## src/rtl/seq_pulse_ctrl.sv

```systemverilog
// seq_pulse_ctrl: plays a table of DDS pulse slots (tune, settle, gate, delay).
// dds_frq_valid is a one-cycle load strobe with no back-pressure: the sine
// source must take dds_frq/dds_phase on the cycle the strobe is high, and
// signals readiness of its output through dds_out_valid (level, no handshake).
module seq_pulse_ctrl #(
  parameter int N_PULSE    = 4,
  parameter int SETTLE_CYC = 8
) (
  input  logic        clk,
  input  logic        rst_n,
  input  logic        cfg_we,
  input  logic [5:0]  cfg_addr,
  input  logic [31:0] cfg_wdata,
  input  logic [4:0]  n_pulses,
  input  logic        start,
  input  logic        abort,
  output logic        busy,
  output logic        done,
  output logic [3:0]  cur_pulse,
  output logic [31:0] dds_frq,
  output logic [31:0] dds_phase,
  output logic        dds_frq_valid,
  input  logic        dds_out_valid,
  input  logic [15:0] dds_out,
  output logic        tx_en,
  output logic [15:0] tx_data,
  output logic [2:0]  dbg_state
);

  typedef enum logic [2:0] {IDLE, LOAD, SETTLE, PULSE, DELAY, DONE} state_t;

  localparam logic [4:0] N_MAX     = 5'(N_PULSE);
  localparam logic [7:0] SETTLE_M1 = 8'(SETTLE_CYC - 1);

  logic [31:0] tab_frq [N_PULSE];
  logic [31:0] tab_ph  [N_PULSE];
  logic [31:0] tab_len [N_PULSE];
  logic [31:0] tab_dly [N_PULSE];

  state_t      state, nxt_state;
  logic        load_en, adv, n_ok, last_slot;
  logic [3:0]  load_idx;
  logic [4:0]  n_lat;
  logic [7:0]  settle_cnt;
  logic [31:0] len_cnt, dly_cnt;
  logic [31:0] sel_frq, sel_ph, sel_len, sel_dly;

  assign dbg_state = state;

  // Sequence table; writes to slots beyond the table simply match no entry.
  always_ff @(posedge clk or negedge rst_n) begin
    if (!rst_n) begin
      for (int k = 0; k < N_PULSE; k++) begin
        tab_frq[k] <= '0;
        tab_ph[k]  <= '0;
        tab_len[k] <= '0;
        tab_dly[k] <= '0;
      end
    end else if (cfg_we) begin
      for (int k = 0; k < N_PULSE; k++) begin
        if (cfg_addr[5:2] == 4'(k)) begin
          case (cfg_addr[1:0])
            2'd0:    tab_frq[k] <= cfg_wdata;
            2'd1:    tab_ph[k]  <= cfg_wdata;
            2'd2:    tab_len[k] <= cfg_wdata;
            default: tab_dly[k] <= cfg_wdata;
          endcase
        end
      end
    end
  end

  // Read port for the slot about to be loaded.
  always_comb begin
    sel_frq = '0;
    sel_ph  = '0;
    sel_len = '0;
    sel_dly = '0;
    for (int k = 0; k < N_PULSE; k++) begin
      if (load_idx == 4'(k)) begin
        sel_frq = tab_frq[k];
        sel_ph  = tab_ph[k];
        sel_len = tab_len[k];
        sel_dly = tab_dly[k];
      end
    end
  end

  // Next-state decode; zero-length pulse/delay phases are skipped outright,
  // and abort overrides everything including a pending load.
  always_comb begin
    nxt_state = state;
    load_en   = 1'b0;
    load_idx  = cur_pulse;
    adv       = 1'b0;
    n_ok      = (n_pulses != 5'd0) && (n_pulses <= N_MAX);
    last_slot = (({1'b0, cur_pulse} + 5'd1) >= n_lat);
    case (state)
      IDLE: begin
        if (start) begin
          if (n_ok) begin
            nxt_state = LOAD;
            load_en   = 1'b1;
            load_idx  = 4'd0;
          end else begin
            nxt_state = DONE;
          end
        end
      end
      LOAD: nxt_state = SETTLE;
      SETTLE: begin
        if ((settle_cnt >= SETTLE_M1) && dds_out_valid) begin
          if (len_cnt != 32'd0)      nxt_state = PULSE;
          else if (dly_cnt != 32'd0) nxt_state = DELAY;
          else                       adv = 1'b1;
        end
      end
      PULSE: begin
        if (len_cnt == 32'd1) begin
          if (dly_cnt != 32'd0) nxt_state = DELAY;
          else                  adv = 1'b1;
        end
      end
      DELAY: begin
        if (dly_cnt == 32'd1) adv = 1'b1;
      end
      DONE:    nxt_state = IDLE;
      default: nxt_state = IDLE;
    endcase
    if (adv) begin
      if (last_slot) begin
        nxt_state = DONE;
      end else begin
        nxt_state = LOAD;
        load_en   = 1'b1;
        load_idx  = cur_pulse + 4'd1;
      end
    end
    if (abort) begin
      nxt_state = IDLE;
      load_en   = 1'b0;
    end
  end

  // State register and registered outputs, all derived from the next state.
  always_ff @(posedge clk or negedge rst_n) begin
    if (!rst_n) begin
      state         <= IDLE;
      busy          <= 1'b0;
      done          <= 1'b0;
      dds_frq_valid <= 1'b0;
      tx_en         <= 1'b0;
      tx_data       <= '0;
      dds_frq       <= '0;
      dds_phase     <= '0;
      cur_pulse     <= '0;
      n_lat         <= '0;
      len_cnt       <= '0;
      dly_cnt       <= '0;
      settle_cnt    <= '0;
    end else begin
      state         <= nxt_state;
      busy          <= (nxt_state == LOAD) || (nxt_state == SETTLE) ||
                       (nxt_state == PULSE) || (nxt_state == DELAY) ||
                       ((nxt_state == DONE) && (state != IDLE));
      done          <= (nxt_state == DONE);
      dds_frq_valid <= load_en;
      tx_en         <= (nxt_state == PULSE);
      tx_data       <= (nxt_state == PULSE) ? dds_out : 16'd0;
      if ((state == IDLE) && start && !abort) n_lat <= n_pulses;
      if (load_en) begin
        cur_pulse <= load_idx;
        dds_frq   <= sel_frq;
        dds_phase <= sel_ph;
        len_cnt   <= sel_len;
        dly_cnt   <= sel_dly;
      end else begin
        if (nxt_state == IDLE) cur_pulse <= '0;
        if (state == PULSE)    len_cnt   <= len_cnt - 32'd1;
        if (state == DELAY)    dly_cnt   <= dly_cnt - 32'd1;
      end
      if ((state == SETTLE) && (nxt_state == SETTLE)) begin
        if (settle_cnt != 8'hFF) settle_cnt <= settle_cnt + 8'd1;
      end else begin
        settle_cnt <= '0;
      end
    end
  end

endmodule

```

## config.mk

```make
export PLATFORM = asap7
export DESIGN_NAME = seq_pulse_ctrl
export DESIGN_NICKNAME = d
export VERILOG_FILES = /design/src/rtl/seq_pulse_ctrl.sv
export SDC_FILE = /design/constraint.sdc
export NUM_CORES = 1
export LEC_CHECK = 0
export CAP_MARGIN = 15
export CORE_MARGIN = 0.75
export CORE_UTILIZATION = 40
export CORNER = BC
export CTS_CLUSTER_SIZE = 24
export DETAILED_ROUTE_END_ITERATION = 10
export DONT_BUFFER_PORTS = 1
export PLACE_DENSITY = 0.55
export SETUP_SLACK_MARGIN = 20.0
export SYNTH_ARGS = -nofsm -noshare
export SYNTH_HDL_FRONTEND = slang
export SYNTH_SLANG_ARGS = --single-unit
```

## constraint.sdc

```tcl
# times in ps, capacitances in fF
create_clock -name clk -period 380 [get_ports clk]
set_input_delay 38 -clock clk [delete_from_list [all_inputs] [get_ports clk]]
set_output_delay 38 -clock clk [all_outputs]
set_load 2 [all_outputs]
```

==> metrics.md, run 1 <==
| Metric | Value |
|---|---|
| Fmax | 2740 MHz |
| Sequential share of power | between 40 and 50% |
| Number of vias per cell | 7.66 |
| Std cell rows | ~130 |
| CP max stage cell | DFFASRHQNx1 |
| Compound-cell area share of the yosys netlist | 23.4% |
| MaxCap Viol Count | 0 |
| Synth unique cells | 40 |
| Share of post-route cells with drive strength above 1 | 22.3% |
| Area leader, netlist | DFFASRHQNx1 |
| Detail Placement HPWL | ~7200 microns |
| Syn Std Cell Area | 483 sq um |
| Synth top cells by count | 680 x DFFASRHQNx1, 581 x AO21x1, 518 x NOR2x1, 222 x BUFx2, 139 x OAI22x1 |
| Post-detailed-route count of antenna-violating nets | 0 |
| H-tree depth | 2 |
| CP cell instances | AND5x2 > AO33x2 > OA211x2 > BUFx3 > AO31x2 > NAND3x2 > OAI21x1 > BUFx10 > BUFx12f > OAI22x1 > OA22x2 |
| Clock Latency Late Sink | 79 ps |
| Period utilisation layout | just under 100% |
| Root buf cell | BUFx8 |
| Dpl cells | ~3900 |
| Final hold slack | roughly 7.0 ps |
| Switching Power | between 2 and 2.5 mW |
| Layout Nets | 3942 |
| Worst setup SP type | flop |
| Critical path capture point type | flop |
| Leak pwr | about 290 nW |
| Top cells by area, synth | DFFASRHQNx1 53%, AO21x1 11%, NOR2x1 9.4% |
| Max Fanout on Critical Path | 14 |
| PwrDens | 14100 mW/mm^2 |
| Hold Path Class | input pin to flop |
| Max-slew headroom | 20.3% |
| Layout Cells excl Fill | 4228 |
| Proportion of synthesized flip-flops having asynchronous set or reset | 100% |
| Least-Margin Pin Slew | 255 ps |
| Largest family of logic cells by synthesized area | compound AO/OA/AOI/OAI gates |
| Global placement routability congestion | around 0.55 |
| Cell area after layout | 559 sq um |
| Final slew viol count | 0 |
| Die area | 0.00131 sq mm |
| Net Sw Frac | 29.8% |
| Seq/Total Area, Yosys | between 50% and 60% |
| Pwr Total | 7.88 mW |
| Combinational Power Share | 24.3% |
| Die W | 36.3 microns |
| Area of the core | 0.00120 sq mm |
| Sink Count | 680 |
| Routed length on M3 | 5410 microns |
| Port buffer count | 0 |
| Post-route DRC | 0 |
| Clock Skew | 8.96 ps |
| Drt initial violations | 888 |
| Syn-to-layout area delta | 15.7% |
| Yosys reg bits | 680 |
| Post-Syn Instances | 3002 |
| Xor and xnor fraction of the mapped netlist area | 2.22% |
| Effective utilization at floorplan | ~40% |
| Largest stage delay, worst path | between 50 and 60 ps |
| Post-route minimum period | 365 ps |
| Synth Area per Inst | between 0.15 and 0.2 sq um |
| DR pass1 iterations | 4 |
| Via Count | 32400 |
| WL M4 | 1030 microns |
| Clock Tree Buf Depth | 3 |
| Max rail drop VDD | 0.00516 V |
| Inserted Diodes | 0 |
| Largest net degree at the start of global routing | between 90 and 100 |
| Cts bufs inserted | 39 |
| Internal Pwr Total | approximately 5.5 mW |
| Yosys warns | 1 |
| Adder-Cell Fraction of Synth Area | 0.0272% |
| Worst EP arrival | 425 ps |
| # IOs | ~160 |
| DIE HEIGHT | 36.3 microns |
| Reg clk slew, reported paths | 14 ps |
| Post-place instance area | 518 sq um |
| Most common cell in the netlist | DFFASRHQNx1 |
| Clock network power share | 27.0% |
| Critical path type | flop to flop |
| Setup TNS | 0 ps |
| Share of the synthesized area in the top cell type | a little over half |
| Routed wire length | 11500 microns |
| Final Hold Viols | 0 |
| Total track usage | about 10% |
| Grt total ovfl | 0 |
| Main flop type after synthesis | DFFASRHQNx1 |
| WL/cell | 2.73 microns |
| Simple-gate area share of the yosys netlist | 16.0% |
| CP Data Required Time | between 400 and 500 ps |
| Status | completed |
| # setup viols final | 0 |
| CTS tree | done |
| Routed M2 length | between 4000 and 5000 microns |
| Vias in the first global route | 27500 |
| First-pass GRT wire length | 17000 microns |
| RSZ-0062 raised after global routing | yes |
-- through the flow --
| stage | utilization, % | setup WS, ps |
|---|---|---|
| final | 46.6 | 15.1 |
| after global routing | 46.6 | 11.7 |
| after CTS | 46.1 | 19.5 |
| after detailed placement | 43.2 | 7.63 |
| after global placement | 43.2 | 12.5 |
| after floorplan | - | 23.1 |
-- kinds of logic (layout without fill, tap and decap cells) --
| kind of cell | count (synthesis) | in the layout |
|---|---|---|
| XOR/XNOR | 67 | 67 |
| flip-flops | 680 | 680 |
| adder cells (fa/ha/maj) | 1 | 1 |
| buffers and inverters | 379 | 605 |
| other | 1 | 680 |
| AO/OA/AOI/OAI | 1016 | 1016 |
| AND/OR/NAND/NOR | 858 | 858 |
-- timing repair --
action                                 CTS  global route
gates resized for setup                  6            35
endpoints found under the hold margin  622             2
hold buffers                           233             2
setup buffers                           13            25
cloned                                   0             3
pin swaps                                4            29
setup endpoints to repair              128           125
-- critical path: cells and delay by family, from the launching register on --
family | cells | cell delay (ps)
AOI/OAI and AO/OA | 6 | 135
buffers and inverters | 3 | 68
DFF | 1 | 56
and+or+nand+nor | 2 | 59
-- power groups by stage --
| stage | registers, mW | clock network (mW) | logic (mW) |
|---|---|---|---|
| 2_1_floorplan | 3.85 | 0 | 1.55 |
| 3_3_place_gp | 3.90 | 0 | 1.73 |
| 5_1_grt | 3.87 | 2.24 | 2.01 |
| 6_report | 3.84 | 2.13 | 1.91 |
| 3_5_place_dp | 3.90 | 0 | 1.75 |
| 4_1_cts | 3.84 | 2.16 | 1.89 |
-- per-layer routing --
metal | GRT usage, % | part of all wire [%]
M6 | 0 | 0
M7 | 0 | 0
M3 | 19.7 | 47
M4 | 2.16 | 8.9
M5 | 1.15 | 1.4
M2 | 27.7 | 43
-- sequential cells by signal (all words and copies together) (netlist names), 3 cells and up --
signal and flops:
cur_pulse 4, tx_data 16, dbg_state 3, dly_cnt 32, settle_cnt 8, tab_dly 128
tab_ph 128, dds_phase 32, len_cnt 32, n_lat 5, tab_len 128, tab_frq 128
dds_frq 32
-- final timing paths --
| check | start | endpoint | slack, ps | depth (start not counted) |
|---|---|---|---|---|
| worst max register to register | dly_cnt[0] | dds_frq[12] | 15 | 11 |
| worst min register to register | tab_len[32] | tab_len[32] | 48 | 3 |
| worst max-delay path | dly_cnt[0] | dds_frq[12] | 15 | 11 |
| max in group asynchronous | rst_n | tab_ph[74] | 276 | 4 |
| min in group asynchronous | rst_n | tab_ph[127] | 14 | 4 |
| worst min-delay path | cfg_wdata[1] | tab_frq[33] | 7 | 3 |
-- cell type report --
| class | count | area (sq um) |
|---|---|---|
| clock buffer | 60 | 15.0 |
| clock inverter | 11 | 1.50 |
| fill | 5887 | 641 |
| inverter | 134 | 5.90 |
| multi-input combinational | 1942 | 202 |
| sequential | 680 | 258 |
| tap | 321 | 9.36 |
| tie | 680 | 29.7 |
| timing repair buffer | 400 | 37.5 |
-- cells in the final DEF (no fill, tap or decap), drive strengths merged, types with 6 or more instances in the layout --
master / Yosys / final
AND2: 59 / 59
AND3: 50 / 50
AND4: 34 / 34
AND5: 17 / 17
AO21: 581 / 581
AOI21: 22 / 22
AOI22: 9 / 9
BUF: 245 / 460
DFFASRHQN: 680 / 680
INV: 134 / 143
NAND2: 80 / 80
NAND3: 9 / 9
NOR2: 518 / 518
OA21: 42 / 42
OA211: 6 / 6
OA22: 68 / 68
OA222: 21 / 21
OA31: 39 / 39
OAI21: 73 / 73
OAI22: 139 / 139
OR2: 71 / 71
OR3: 14 / 14
TIEHI: 1 / 680
XNOR2: 30 / 30
XOR2: 37 / 37
Note: power is estimated with default switching activity, not from simulation.
==> run 2, diff against run 1 <==
--- a/config.mk
+++ b/config.mk
@@ -7,12 +7,13 @@
 export LEC_CHECK = 0
 export CAP_MARGIN = 15
 export CORE_MARGIN = 0.75
-export CORE_UTILIZATION = 40
+export CORE_UTILIZATION = 35
 export CORNER = BC
 export CTS_CLUSTER_SIZE = 24
 export DETAILED_ROUTE_END_ITERATION = 10
 export DONT_BUFFER_PORTS = 1
-export PLACE_DENSITY = 0.55
+export HOLD_SLACK_MARGIN = 8.0
+export PLACE_DENSITY = 0.49
 export SETUP_SLACK_MARGIN = 20.0
 export SYNTH_ARGS = -nofsm -noshare
 export SYNTH_HDL_FRONTEND = slang
==> metrics.md, run 2 (synthesis results as in run 1) <==
| Metric | Value |
|---|---|
| Max Fanout on Critical Path | 11 (was 14) |
| Die area | 0.00149 sq mm (was 0.00131 sq mm) |
| Post-route DRC | 0 (unchanged) |
| Status | completed (unchanged) |
| Sink Count | 680 (unchanged) |
| Post-Place Worst Slack | 11.8 ps (was 7.63 ps) |
| WL/cell | 2.87 microns (was 2.73 microns) |
| Combinational Power Share | 24.7% (was 24.3%) |
| Root buf cell | BUFx8 (unchanged) |
| Vias in the first global route | 28200 (was 27500) |
| Final slew viol count | 0 (unchanged) |
| Worst reg2reg startpoint | len_cnt[3] (was dly_cnt[0]) |
| DR pass1 iterations | 4 (unchanged) |
| Post-route minimum period | 369 ps (was 365 ps) |
| Worst EP arrival | 429 ps (was 425 ps) |
| Hold Path Class | input pin to async pin (was input pin to flop) |
| Post-detailed-route count of antenna-violating nets | 0 (unchanged) |
| Syn-to-layout area delta | 17.7% (was 15.7%) |
| Fill count | 6695 (was 5887) |
| CP cell instances | AND4x2 > AND5x2 > AND4x1 > OA211x2 > BUFx6f > AO221x1 > AND4x2 > NAND2x2 > BUFx12f > BUFx12f > OAI22x1 > OA31x2 (was AND5x2 > AO33x2 > OA211x2 > BUFx3 > AO31x2 > NAND3x2 > OAI21x1 > BUFx10 > BUFx12f > OAI22x1 > OA22x2) |
| PwrDens | 13900 mW/mm^2 (was 14100 mW/mm^2) |
| Worst Path Buf+Inv | 3 (unchanged) |
| Cts bufs inserted | 40 (was 39) |
| Total track usage | 9.71% (was 10.3%) |
| Leak pwr | 297 nW (was 286 nW) |
| Layout Nets | 4036 (was 3942) |
| Inserted Diodes | 0 (unchanged) |
| Crit path max-delay family | simple AND/OR/NAND/NOR gates (was compound AO/OA/AOI/OAI gates) |
| Std cell rows | 137 (was 128) |
| Net Sw Frac | 30.0% (was 29.8%) |
| CP max stage cell | DFFASRHQNx1 (unchanged) |
| Die W | 38.7 microns (was 36.3 microns) |
| MaxCap Viol Count | 0 (unchanged) |
| Clock network power share | 26.7% (was 27.0%) |
| Critical path type | flop to flop (unchanged) |
| Reg clk slew, reported paths | 14 ps (about the same) |
| Via Count | 32900 (was 32400) |
| Global placement routability congestion | 0.558 (was 0.546) |
| R2r setup slk | 11 ps (was 15 ps) |
| End of the worst register-to-register path | dly_cnt[7] (was dds_frq[12]) |
| Least-Margin Pin Slew | 251 ps (was 255 ps) |
| Worst Slack Setup Final | 10.6 ps (was 15.1 ps) |
| Sequential share of power | 48.6% (was 48.7%) |
| Number of vias per cell | 7.59 (was 7.66) |
| Port buffer count | 0 (unchanged) |
| Area of the core | 0.00137 sq mm (was 0.00120 sq mm) |
| Final Hold Viols | 0 (unchanged) |
| DIE HEIGHT | 38.7 microns (was 36.3 microns) |
| Worst Reg-to-Reg Cells | 12 (was 11) |
| Commonest non-fill, non-tap cells in the layout | 680 x DFFASRHQNx1, 680 x TIEHIx1, 581 x AO21x1 (unchanged) |
| # IOs | 156 (unchanged) |
| Internal Pwr Total | 5.53 mW (about the same) |
| Grt total ovfl | 0 (unchanged) |
| Period utilisation layout | 97.2% (was 96.0%) |
| Clock Tree Buf Depth | 3 (unchanged) |
| First-pass GRT wire length | 17900 microns (was 17000 microns) |
| Fmax | 2710 MHz (was 2740 MHz) |
| Effective utilization at floorplan | 35.2% (was 40.3%) |
| Largest net degree at the start of global routing | 110 (was 99) |
| CP endpoint | dly_cnt[7] (was dds_frq[12]) |
| Max-slew headroom | 21.6% (was 20.3%) |
| Setup TNS | 0 ps (unchanged) |
| Largest stage delay, worst path | 47 ps (was 56 ps) |
| Share of post-route cells with drive strength above 1 | 24.2% (was 22.3%) |
| H-tree depth | 2 (unchanged) |
| CTS tree | done (unchanged) |
| Max rail drop VDD | 0.00471 V (was 0.00516 V) |
| Worst setup SP type | flop (unchanged) |
| Switching Power | 2.37 mW (was 2.35 mW) |
| Clock Latency Late Sink | 77 ps (was 79 ps) |
| Crit path launch | len_cnt[3] (was dly_cnt[0]) |
| RSZ-0062 raised after global routing | yes (unchanged) |
| Critical path capture point type | flop (unchanged) |
| Drt initial violations | 798 (was 888) |
| Stages on worst setup path | 12 (was 11) |
| Detail Placement HPWL | 7590 microns (was 7220 microns) |
| CP Data Required Time | 440 ps (about the same) |
| Clock Skew | 8.97 ps (was 8.96 ps) |
| # setup viols final | 0 (unchanged) |
| Routed wire length | 12500 microns (was 11500 microns) |
==> run 2: cell count changes in the layout (fill, tap and decap cells not counted), moves of 3 or more <==
cell / delta
AND4x1: -3
BUFx6f: +12
BUFx10: -3
INVx3: -5
BUFx2: +68
AND4x2: +3
BUFx12: -4
BUFx4f: +3
BUFx8: +3
BUFx12f: +11
==> run 2: power by group through the flow <==
| stage | clock (mW) | sequential (mW) | combinational [mW] |
|---|---|---|---|
| after global routing | 2.21 | 3.87 | 2.05 |
| after CTS | 2.14 | 3.85 | 1.91 |
| final | 2.11 | 3.84 | 1.95 |
| after global placement | 0 | 3.90 | 1.75 |
| after detailed placement | 0 | 3.89 | 1.76 |
| after floorplan | 0 | 3.85 | 1.55 |
==> run 2: repair_timing <==
item	4_1_cts	5_1_grt
hold endpoints to repair	641	0
setup endpoints to repair	121	125
pin swaps	3	60
gates cloned	0	8
setup buffers	2	45
hold buffers	303	0
==> run 2: per-layer routing <==
layer  vias to the layer above  track usage (%)  wire, microns
M7                           -                0              0
M6                           0                0              0
M5                           0             1.38            209
M4                         132             2.03            988
M3                        1533             18.7           5810
M2                       19800             25.7           5460
M1                       11500                -              -
==> run 2: area by class of cell <==
| cell class | instances | area, sq um | share of cell area (%) |
|---|---|---|---|
| flip-flops and latches | 680 | 258 | 45.3 |
| multi-input cells | 1942 | 202 | 35.6 |
| repair buffers | 493 | 47.3 | 8.30 |
| tie cells | 680 | 29.7 | 5.23 |
| clock buffers | 60 | 14.9 | 2.61 |
| well taps | 343 | 10.0 | 1.76 |
| inverters | 134 | 5.96 | 1.05 |
| clock inverters | 8 | 1.09 | 0.192 |
==> run 2: worst min path at each step <==
stage	end	cells after the start
floorplan	busy	0
finish	tab_dly[0]	4
CTS	tab_ph[85]	4
global route	tab_ph[74]	4
detailed placement	tx_data[5]	1
global placement	tx_data[11]	1
==> run 2: stage by stage <==
step / power, mW / utilization [%] / std cells / hold slack, ps / area, sq um
6_report: 7.90 / 41.4 / 4340 / 14.2 / 569
5_1_grt: 8.14 / 41.4 / 4340 / 10.4 / 569
4_1_cts: 7.89 / 40.7 / 4287 / 8.46 / 559
3_5_place_dp: 5.65 / 37.9 / 3914 / 40.5 / 520
3_3_place_gp: 5.65 / 37.9 / 3914 / 40.4 / 520
2_1_floorplan: 5.40 / - / 3681 / 21.1 / 513
==> run 2: worst register-to-register path, stage delays in order, from the launching register on <==
cell and delay (ps):
DFFASRHQNx1 47, AND4x2 33, AND5x2 37, AND4x1 28
OA211x2 26, BUFx6f 16, AO221x1 25, AND4x2 32
NAND2x2 17, BUFx12f 22, BUFx12f 31, OAI22x1 16
OA31x2 23
==> run 3, diff against run 2 <==
--- a/config.mk
+++ b/config.mk
@@ -5,6 +5,7 @@
 export SDC_FILE = /design/constraint.sdc
 export NUM_CORES = 1
 export LEC_CHECK = 0
+export ABC_AREA = 1
 export CAP_MARGIN = 15
 export CORE_MARGIN = 0.75
 export CORE_UTILIZATION = 35
==> metrics.md, run 3 <==
| Metric | Value |
|---|---|
| CP max stage cell | DFFASRHQNx1 (unchanged) |
| Detail Placement HPWL | 9510 microns (was 7590 microns) |
| Global placement routability congestion | 0.551 (was 0.558) |
| Post-Place Worst Slack | -9.93 ps (was 11.8 ps) |
| Die area | 0.00163 sq mm (was 0.00149 sq mm) |
| Leak pwr | 360 nW (was 297 nW) |
| Drt initial violations | 777 (was 798) |
| Reg clk slew, reported paths | 17 ps (was 14 ps) |
| Switching Power | 2.37 mW (about the same) |
| Worst Slack Setup Final | -11.0 ps (was 10.6 ps) |
| Max Fanout on Critical Path | 34 (was 11) |
| Post-detailed-route count of antenna-violating nets | 0 (unchanged) |
| Status | complete, but fails checks (was completed) |
| Die W | 40.4 microns (was 38.7 microns) |
| Synth Area per Inst | 0.140 sq um (was 0.161 sq um) |
| Clock Skew | 12.4 ps (was 8.97 ps) |
| Clock network power share | 29.6% (was 26.7%) |
| Syn Std Cell Area | 530 sq um (was 483 sq um) |
| Post-route DRC | 0 (unchanged) |
| # setup viols final | 8 (was 0) |
| Fmax | 2560 MHz (was 2710 MHz) |
| Failing checks | negative setup slack |
| Inserted Diodes | 0 (unchanged) |
| Critical path capture point type | flop (unchanged) |
| Internal Pwr Total | 4.84 mW (was 5.53 mW) |
| Area leader, netlist | DFFASRHQNx1 (unchanged) |
| Effective utilization at floorplan | 35.3% (was 35.2%) |
| Period utilisation layout | 103% (was 97.2%) |
| Yosys reg bits | 680 (unchanged) |
| Share of post-route cells with drive strength above 1 | 24.2% (about the same) |
| CP cell instances | BUFx3 > NOR2x2 > NAND2x2 > NAND2x2 > NOR2x1 > NOR2x1 > BUFx3 > NOR2x2 > AOI21x1 > BUFx3 > BUFx3 > NAND2x1 > NAND2x1 > OAI21x1 > BUFx10 > NOR2x1 > AOI21x1 > NOR2x1 > NOR3x1 > OAI21x1 (was AND4x2 > AND5x2 > AND4x1 > OA211x2 > BUFx6f > AO221x1 > AND4x2 > NAND2x2 > BUFx12f > BUFx12f > OAI22x1 > OA31x2) |
| Worst Reg-to-Reg Cells | 20 (was 12) |
| Hold Path Depth | 4 |
| Synth top cells by count | 680 x DFFASRHQNx1, 550 x INVx1, 499 x NOR2x1, 399 x AO21x1, 339 x NAND2x1 (was 680 x DFFASRHQNx1, 581 x AO21x1, 518 x NOR2x1, 222 x BUFx2, 139 x OAI22x1) |
| End of the worst register-to-register path | dly_cnt[22] (was dly_cnt[7]) |
| Main flop type after synthesis | DFFASRHQNx1 (unchanged) |
| Final slew viol count | 0 (unchanged) |
| Sink Count | 680 (unchanged) |
| Fill count | 7717 (was 6695) |
| Hold path start | cfg_wdata[31] |
| Crit path max-delay family | simple AND/OR/NAND/NOR gates (unchanged) |
| Max-slew headroom | 3.22% (was 21.6%) |
| Largest stage delay, worst path | 49 ps (was 47 ps) |
| RSZ-0062 raised after global routing | yes (unchanged) |
| Net Sw Frac | 32.8% (was 30.0%) |
| Total track usage | 10.7% (was 9.71%) |
| Proportion of synthesized flip-flops having asynchronous set or reset | 100% (unchanged) |
| Worst Hold End | tab_ph[127] |
| Port buffer count | 0 (unchanged) |
| Final Hold Viols | 0 (unchanged) |
| CP Data Required Time | 437 ps (was 440 ps) |
| Synth unique cells | 35 (was 40) |
| Least-Margin Pin Slew | 310 ps (was 251 ps) |
| DR pass1 iterations | 4 (unchanged) |
| Yosys warns | 1 (unchanged) |
| Register area | 258 sq um (unchanged) |
| Clock Latency Late Sink | 82 ps (was 77 ps) |
| Layout Cells excl Fill | 5340 (was 4340) |
| Routed wire length | 15000 microns (was 12500 microns) |
| Hold Path Class | input pin to flop (was input pin to async pin) |
| Clock Tree Buf Depth | 3 (unchanged) |
| Syn-to-layout area delta | 21.1% (was 17.7%) |
| Area of the core | 0.00150 sq mm (was 0.00137 sq mm) |
| PwrDens | 11200 mW/mm^2 (was 13900 mW/mm^2) |
| Worst EP arrival | 448 ps (was 429 ps) |
| MaxCap Viol Count | 0 (unchanged) |
| Combinational Power Share | 27.8% (was 24.7%) |
| Area of the multi-input gates | 234 sq um (was 202 sq um) |
| CTS tree | done (unchanged) |
| Largest net degree at the start of global routing | 304 (was 110) |
| Post-route minimum period | 391 ps (was 369 ps) |
| Top cells by area, synth | DFFASRHQNx1 49%, NOR2x1 8.2%, AOI21x1 6.8% (was DFFASRHQNx1 53%, AO21x1 11%, NOR2x1 9.4%) |
| Seq/Total Area, Yosys | 48.6% (was 53.3%) |
| Grt total ovfl | 0 (unchanged) |
| Std cell rows | 143 (was 137) |
| Root buf cell | BUFx8 (unchanged) |
| Critical path type | flop to flop (unchanged) |
| Cts bufs inserted | 39 (was 40) |
| Worst setup SP type | flop (unchanged) |
| Max rail drop VDD | 0.00457 V (was 0.00471 V) |
| Number of vias per cell | 7.14 (was 7.59) |
| Worst Path Buf+Inv | 5 (was 3) |
| DIE HEIGHT | 40.4 microns (was 38.7 microns) |
| H-tree depth | 2 (unchanged) |
| Sequential share of power | 42.5% (was 48.6%) |
| Dpl cells | 4781 (was 3914) |
| Commonest non-fill, non-tap cells in the layout | 680 x DFFASRHQNx1, 680 x TIEHIx1, 547 x INVx1 (was 680 x DFFASRHQNx1, 680 x TIEHIx1, 581 x AO21x1) |
| Most common cell in the netlist | DFFASRHQNx1 (unchanged) |
| WL/cell | 2.81 microns (was 2.87 microns) |
| # IOs | 156 (unchanged) |
| Worst reg2reg startpoint | cur_pulse[0] (was len_cnt[3]) |
| Layout Nets | 5019 (was 4036) |
| Vias in the first global route | 32500 (was 28200) |
| Share of the synthesized area in the top cell type | 48.6% (was 53.3%) |
| Via Count | 38100 (was 32900) |
| Post-Syn Instances | 3783 (was 3002) |
| R2r setup slk | -11 ps (was 11 ps) |
| First-pass GRT wire length | 21100 microns (was 17900 microns) |
[run 3: logic make-up after synthesis]
family          Yosys count  synth area share (%)
compound gates         1077                  21.4
simple gates           1210                  21.1
xor+xnor                 36                  1.09
buf+inv                 779                  7.87
flops                   680                  48.6
other cells               1               0.00825
[run 3: worst min-delay path, stage by stage]
cell and delay (ps):
BUFx2 11, BUFx2 13, BUFx2 20, OA21x2 20
[run 3: how the worst max path moves through the flow]
stage | start | to | depth (start not counted)
3_3_place_gp | dly_cnt[16] | dds_frq[27] | 16
5_1_grt | cur_pulse[0] | dly_cnt[22] | 20
3_5_place_dp | dly_cnt[16] | dds_frq[27] | 16
2_1_floorplan | dly_cnt[1] | dds_frq[15] | 18
6_report | cur_pulse[0] | dly_cnt[22] | 20
4_1_cts | len_cnt[14] | dly_cnt[11] | 19
[run 3: layout make-up]
type	count	share of cell area [%]
clock buffer	62	2.37
clock inverter	7	0.116
inverter	555	3.81
multi-input combinational	2324	36.5
sequential	680	40.1
tap	358	1.62
tie	680	4.63
timing repair buffer	674	10.9
[run 3: per-stage QoR]
step | area (sq um) | hold WS [ps] | utilization, % | TNS (ps) | total power, mW
2_1_floorplan | 560 | 21.1 | - | 0 | 4.53
3_3_place_gp | 575 | 29.2 | 38.3 | -97.2 | 4.86
3_5_place_dp | 575 | 29.0 | 38.3 | -294 | 4.85
4_1_cts | 625 | 8.25 | 41.6 | 0 | 7.17
5_1_grt | 643 | 8.84 | 42.8 | -135 | 7.43
6_report | 643 | 13.9 | 42.8 | -30.7 | 7.21
[run 3: repair_timing]
action                                 4_1_cts  5_1_grt
resized for setup                           54      141
setup buffers                               63       75
pin swaps                                   47       34
cloned                                       7       17
setup endpoints to repair                  128      128
endpoints found under the hold margin      531        0
hold buffers                               323        0
[run 3: per-layer routing]
layer  GRT usage, %  part of all wire [%]  vias up  routed length [microns]
M4             1.52                   6.7      187                      999
M2             27.9                    43    22600                     6410
M7                0                     0        -                        0
M6                0                     0        0                        0
M5             1.13                   1.5        0                      230
M1                -                     -    13600                        -
M3             21.8                    49     1766                     7360
[run 3: power groups by stage]
stage                     registers (mW)  logic, mW  clock network (mW)
after global routing                3.09       2.11                2.24
after global placement              3.13       1.72                   0
after CTS                           3.07       1.94                2.16
after floorplan                     3.09       1.44                   0
after detailed placement            3.13       1.73                   0
final                               3.07       2.01                2.14
